$ cat config.mk
export PLATFORM = asap7
export DESIGN_NAME = qpsk_mapper
export DESIGN_NICKNAME = d
export VERILOG_FILES = /design/src/rtl/wimax_pkg.sv /design/src/rtl/qpsk_symbol_lut.sv /design/src/rtl/qpsk_mapper.sv
export SDC_FILE = /design/constraint.sdc
export NUM_CORES = 1
export LEC_CHECK = 0
export BUFFER_PORTS_ARGS = -buffer_cell BUFx2_ASAP7_75t_R
export CAP_MARGIN = 20
export CORE_MARGIN = 1.5
export CORE_UTILIZATION = 45
export CORNER = BC
export CTS_BUF_LIST = BUFx16f_ASAP7_75t_R
export DETAILED_ROUTE_END_ITERATION = 7
export PLACE_DENSITY = 0.84
export SLEW_MARGIN = 30
export SYNTH_ARGS = -nofsm -noshare
export SYNTH_HDL_FRONTEND = slang
export SYNTH_SLANG_ARGS = --single-unit
export TNS_END_PERCENT = 20
$ cat constraint.sdc
# times in ps, capacitances in fF
create_clock -name clk -period 220 [get_ports clk]
set_input_delay 55 -clock clk [delete_from_list [all_inputs] [get_ports clk]]
set_output_delay 55 -clock clk [all_outputs]
set_load 1 [all_outputs]
$ cat src/rtl/wimax_pkg.sv
// Shared WiMAX PHY constants and types: interleaver block size, QPSK amplitude, mapper pair state.
// Pure declarations; no timing or flow control.
package wimax_pkg;

  localparam int BLOCK_BITS = 192;

  typedef enum logic {FIRST = 1'b0, SECOND = 1'b1} pair_state_t;

  // round(0.7071 * 2^(width-1)), evaluated at elaboration only
  function automatic longint qpsk_amp(input int width);
    return (longint'(7071) * (longint'(1) << (width - 1)) + longint'(5000)) / longint'(10000);
  endfunction

  localparam int QPSK_AMP = int'(qpsk_amp(16));

endpackage

$ cat src/rtl/qpsk_symbol_lut.sv
// Combinational Gray map of a bit pair {b_i, b_q} to QPSK I/Q; bit 0 -> +amp, bit 1 -> -amp.
// Zero latency, no flow control.
module qpsk_symbol_lut
  import wimax_pkg::*;
#(
  parameter int WIDTH = 16
) (
  input  logic [1:0]       bits,
  output logic [WIDTH-1:0] i_val,
  output logic [WIDTH-1:0] q_val
);

  localparam logic [WIDTH-1:0] POS = WIDTH'(qpsk_amp(WIDTH));
  localparam logic [WIDTH-1:0] NEG = WIDTH'(-qpsk_amp(WIDTH));

  always_comb begin
    i_val = bits[1] ? NEG : POS;
    q_val = bits[0] ? NEG : POS;
  end

endmodule

$ cat src/rtl/qpsk_mapper.sv
// Serial bit to QPSK symbol mapper; symbol appears the cycle after its second bit is accepted.
// One-deep output register; ready_out drops only while holding a half pair behind a stalled symbol.
module qpsk_mapper
  import wimax_pkg::*;
#(
  parameter int WIDTH         = 16,
  parameter int BLOCK_SYMBOLS = BLOCK_BITS / 2
) (
  input  logic             clk,
  input  logic             reset,
  input  logic             bit_in,
  input  logic             valid_in,
  output logic             ready_out,
  output logic [WIDTH-1:0] i_out,
  output logic [WIDTH-1:0] q_out,
  output logic             valid_out,
  input  logic             ready_in,
  output logic             last_out
);

  localparam int CNT_W = $clog2(BLOCK_SYMBOLS);

  pair_state_t      state;
  logic             b0_reg;
  logic [CNT_W-1:0] sym_cnt;
  logic             bit_xfer;
  logic             sym_xfer;
  logic             load;
  logic             cnt_wrap;
  logic [WIDTH-1:0] lut_i;
  logic [WIDTH-1:0] lut_q;

  // A first bit can always be parked in b0_reg, so FIRST never blocks upstream
  assign ready_out = (state == FIRST) || !valid_out || ready_in;
  assign bit_xfer  = valid_in && ready_out;
  assign sym_xfer  = valid_out && ready_in;
  assign load      = bit_xfer && (state == SECOND);
  assign cnt_wrap  = (sym_cnt == CNT_W'(BLOCK_SYMBOLS - 1));

  qpsk_symbol_lut #(
    .WIDTH (WIDTH)
  ) u_lut (
    .bits  ({b0_reg, bit_in}),
    .i_val (lut_i),
    .q_val (lut_q)
  );

  always_ff @(posedge clk or posedge reset) begin
    if (reset) begin
      state  <= FIRST;
      b0_reg <= 1'b0;
    end else if (bit_xfer) begin
      if (state == FIRST) begin
        b0_reg <= bit_in;
        state  <= SECOND;
      end else begin
        state  <= FIRST;
      end
    end
  end

  always_ff @(posedge clk or posedge reset) begin
    if (reset) begin
      i_out     <= '0;
      q_out     <= '0;
      last_out  <= 1'b0;
      valid_out <= 1'b0;
    end else if (load) begin
      i_out     <= lut_i;
      q_out     <= lut_q;
      last_out  <= cnt_wrap;
      valid_out <= 1'b1;
    end else if (sym_xfer) begin
      valid_out <= 1'b0;
    end
  end

  always_ff @(posedge clk or posedge reset) begin
    if (reset) begin
      sym_cnt <= '0;
    end else if (load) begin
      sym_cnt <= cnt_wrap ? '0 : sym_cnt + 1'b1;
    end
  end

endmodule

Yosys cells after proc, flatten, opt, wreduce, memory -nomap -nowiden. Index checks and enable logic that the tools add are counted.

Reduce and logical (&&, ||, !) cells: 8. Bitwise logic cells: 1. Muxes and demuxes: 6. Add/sub/neg operators: 1. Equal/unequal tests: 1.

Operators by type and width (count): 16-bit two-way mux (2); 7-bit by 1-bit adder with 7-bit output, second input constant (1); 7-bit equality test, second input constant (1); 7-bit two-way mux (1); 1-bit logical AND (3); 1-bit two-way mux (3); 1-bit logical OR (2); 2-bit AND reduction (1); 2-bit nonzero test (1); 1-bit logical NOT (1); 1-bit inverter (1).

Register bits: 43. Logic and storage cells: 24. Output and inout port bits: 35. Input port bits: 5.

Longest topological paths before layout.
Depth in word-level cells: 6. Gate-level depth with buffers: 6. Gate-level depth less buffers: 4.

Modules after synthesis. A second synthesis with hierarchy kept.

Cells, all modules: 216. Area, all modules: 30.268 um^2.

Modules (own cells, without submodules): qpsk_mapper (seq. area each 16.300 um^2, area each 27.848 um^2, times used 1, cells an instance 182); qpsk_symbol_lut (seq. area each 0.000 um^2, area each 2.420 um^2, times used 1, cells an instance 34).

Least setup slack after synthesis. OpenSTA, ideal clock, no wires.

Kind: input -> register. From: input ready_in. To: register sym_cnt[4]. Library setup time: 14.7 ps. Path buffers: 1. Path slack: 47.4 ps. Stages on the path: 5. Data required time: 205.3 ps. Data arrival time: 157.9 ps. Cell sequence: NOR2x2 -> OR3x1 -> BUFx6f -> OR5x1 -> XOR2x2.

Word-level cells in the longest chain between the ends: 3.

RTL lines: start: declaration (line qpsk_mapper.sv:17) `input logic ready_in,`; 1-bit logical OR (line qpsk_mapper.sv:34) `assign ready_out = (state == FIRST) || !valid_out || ready_in;`; 1-bit logical AND (line qpsk_mapper.sv:35) `assign bit_xfer = valid_in && ready_out;`; 1-bit logical AND (line qpsk_mapper.sv:37) `assign load = bit_xfer && (state == SECOND);`; end signal: assignment (line qpsk_mapper.sv:82) `sym_cnt <= cnt_wrap ? '0 : sym_cnt + 1'b1;`; end: declaration (line qpsk_mapper.sv:25) `logic [CNT_W-1:0] sym_cnt;`.

Every way passes these cells. A chain may end at the register's enable or synchronous reset.

Worst setup path after layout.
From: register valid_out. To: register last_out.

Word-level cells in the longest chain between the ends: 5.

RTL lines: start: declaration (line qpsk_mapper.sv:16) `output logic valid_out,`; start signal: assignment (line qpsk_mapper.sv:67) `valid_out <= 1'b0;`; start signal: assignment (line qpsk_mapper.sv:72) `valid_out <= 1'b1;`; start signal: assignment (line qpsk_mapper.sv:74) `valid_out <= 1'b0;`; 1-bit logical NOT (line qpsk_mapper.sv:34); 1-bit logical OR (2 in series) (line qpsk_mapper.sv:34); 1-bit logical AND (line qpsk_mapper.sv:35); 1-bit logical AND (line qpsk_mapper.sv:37); end signal: assignment (line qpsk_mapper.sv:71) `last_out <= cnt_wrap;`; end: declaration (line qpsk_mapper.sv:18) `output logic last_out`.

Every way passes these cells.

==> impl_results.rst <==
.. list-table::
   :header-rows: 1

   * - Metric
     - Value
   * - Max Clock Freq
     - 5700 MHz
   * - Weighted congestion reported at the end of routability-driven placement
     - 0.522
   * - Antenna cell count
     - 0
   * - Final ANT Viol Nets
     - 0
   * - Half-perimeter wire length of the detailed placement result
     - 207 um
   * - Critical path fanouts, max
     - 7
   * - Total number of placement rows
     - 19
   * - Fillers
     - 143
   * - Floorplan die width
     - 8.31 um
   * - Register with the most flip-flops
     - sym_cnt
   * - Maxcap violations
     - 0
   * - Number of buffers added on ports
     - 37
   * - Regs by FF count
     - sym_cnt x7, q_out x3, i_out x2
   * - Final Cycle Share
     - 79.7%
   * - Vias after detailed routing
     - 809
   * - VDD IR-drop max
     - 0.0130 V
   * - M3 global-route usage
     - 9.83%
   * - Peak-usage layer in the global routing report
     - M3
   * - Per-cell routed wire length
     - 1.48 um
   * - Top library cells by usage in the layout, fill and taps aside
     - 37 x BUFx2_ASAP7_75t_R, 16 x DFFASRHQNx1_ASAP7_75t_R, 16 x TIEHIx1_ASAP7_75t_R
   * - Final WS setup
     - 44.7 ps
   * - Category of the most critical setup path
     - reg -> reg
   * - Chip Height
     - 8.31 um
   * - DRC violations left
     - 0
   * - Setup-violating endpoint count in the final report
     - 0
   * - Number of different library cells in the post-synthesis netlist
     - 17
   * - Flip-flop count of the largest register after layout
     - 7
   * - Critical path required time
     - 234 ps
   * - Total power divided by cell area
     - 37,100 nW/um^2
   * - Clock Sinks
     - 16
   * - Synthesis-to-finish area growth
     - 27.6%
   * - Total number of nets in the final design
     - 133
   * - Wire length of the first global-routing pass
     - 387 um
   * - Initial cell density of the core
     - 46.8%
   * - Count of warnings emitted by yosys
     - 1
   * - Maximum number of pins on one net before global-route repair
     - 17
   * - Die footprint
     - 69.1 sq um
   * - Iteration count of the initial detailed-routing pass
     - 2
   * - GRT M2 Usage
     - 7.97%
   * - Average cell area after synthesis
     - 0.131 sq um
   * - Total negative slack for setup checks
     - 0 ps
   * - Final worst path period need
     - 175 ps
   * - Async SR Flop Fraction
     - 100%
   * - Number of flip-flops and latches in the synthesized netlist
     - 16
   * - Most frequent standard cell in the layout excluding fill and tap cells
     - BUFx2_ASAP7_75t_R
   * - Hold/Removal Path Class
     - reg -> reg
   * - Critical path launch point type
     - flop
   * - Via count of the first global-routing pass
     - 863
   * - Number of buffers inserted during clock tree synthesis
     - 3
   * - Signal arrival time at the worst endpoint
     - 190 ps
   * - H-tree level count
     - 1
   * - Setup repair after global routing missed its margin
     - false
   * - Clock Latency Late Sink
     - 28 ps
   * - Outcome
     - finished, final reports clean
   * - Minimum setup slack among reg-to-reg paths
     - 45 ps
   * - Final slew viol count
     - 0
   * - Number of DRC markers after the initial detailed-route iteration
     - 5
   * - Clock transition at the registers of the reported paths
     - 7 ps
   * - Top FF cell, synth
     - DFFASRHQNx1_ASAP7_75t_R
   * - Final core utilization
     - 59.7%
   * - Number of buffers inserted by hold repair at cts
     - 0
   * - Post-route non-filler standard cell count
     - 165
   * - Layout cell share with drive strength beyond 1
     - 43.3%
   * - Detailed-route wire length
     - 245 um
   * - Register area share after synthesis
     - 47.8%
   * - Global routing usage summed across all routing layers
     - 4.54%
   * - Global routing M4 resource utilization
     - 2.04%
   * - Post-DR vias/cell
     - 4.90
   * - Final global-route overflow total
     - 0
   * - Worst Clk Skew
     - 1.11 ps
   * - Post-placement cell count
     - 161
   * - Crit path capture type
     - flop
   * - Boundary Pins
     - 40
   * - Worst slack at placement
     - 30.1 ps
   * - Smallest hold slack
     - 39.3 ps
   * - Number of buffers on the longest clock path
     - 2
   * - Resized cells post-CTS
     - 0
   * - Synthesized area
     - 12.7 sq um
   * - Cell count after synthesis
     - 97
   * - Cell at the root of the clock tree
     - BUFx16f_ASAP7_75t_R
   * - Post-CTS setup-driven buffer insertion count
     - 0
   * - Worst-Margin Slew
     - 99.1 ps
   * - Leakage Power
     - 0.00825 uW
   * - Rel. slew slack
     - 69.0%
   * - Final hold vios
     - 0
   * - TritonCTS clock tree
     - done
   * - Core ar.
     - 27.1 sq um
## layout make-up
cell class | count | area [sq um] | area share, %
sequential | 16 | 6.07 | 37.4
multi-input combinational | 35 | 3.69 | 22.8
timing repair buffer | 39 | 2.87 | 17.7
tap | 38 | 1.11 | 6.84
clock buffer | 3 | 0.962 | 5.94
tie | 18 | 0.787 | 4.86
inverter | 15 | 0.656 | 4.05
clock inverter | 1 | 0.0583 | 0.360
## metrics by stage
| step | instance area (sq um) | total power, uW |
|---|---|---|
| floorplan | 13.4 | 394 |
| global placement | 15.2 | 428 |
| detailed placement | 15.2 | 433 |
| CTS | 16.2 | 606 |
| global route | 16.2 | 620 |
| finish | 16.2 | 600 |
## routing by layer
layer | vias up | wire length (um)
M7 | - | 0
M6 | 0 | 0
M5 | 0 | 11
M4 | 23 | 23
M3 | 60 | 125
M2 | 411 | 83
M1 | 315 | -
## cell families (layout without fill, tap and decap cells)
kind of cell | count (synthesis) | after routing | share of synthesized area, %
compound gates | 10 | 10 | 8.15
xor+xnor | 4 | 4 | 5.05
buf+inv | 44 | 58 | 22.5
flops | 16 | 16 | 47.8
other cells | 2 | 18 | 0.689
simple gates | 21 | 21 | 15.8
## synth_stat cells (all sizes together), types with 2 or more instances
cell | n | share of area, %
BUF | 29 | 17
DFFASRHQN | 16 | 48
INV | 15 | 5.2
NAND2 | 7 | 4.8
OR3 | 6 | 4.1
OA21 | 5 | 4.0
XOR2 | 4 | 5.1
OAI21 | 3 | 2.8
OR5 | 3 | 2.8
AND2 | 2 | 1.4
AO21 | 2 | 1.4
OR4 | 2 | 1.6
## path summary, 6_finish.rpt
path                       depth (start not counted)         end       from
hold reg to reg                                    1    q_out[1]   q_out[1]
setup / recovery                                   5    last_out  valid_out
min in group asynchronous                          2   i_out[13]      reset
max in group asynchronous                          2  sym_cnt[5]      reset
setup reg to reg                                   5    last_out  valid_out
hold / removal                                     1    q_out[1]   q_out[1]
## where the power goes
group	internal [uW]	switching, uW	total (uW)
Combinational	123	92.7	216
Clock	126	46.9	173
Sequential	167	45.2	212
## critical path, stage by stage (launching register included)
cell and delay, ps:
DFFASRHQNx1_ASAP7_75t_R 50, NOR2x2_ASAP7_75t_R 14, OR3x1_ASAP7_75t_R 30, BUFx3_ASAP7_75t_R 22, OR5x1_ASAP7_75t_R 35, NAND2x1_ASAP7_75t_R 9
No activity file was read; power rests on OpenSTA's default activity.
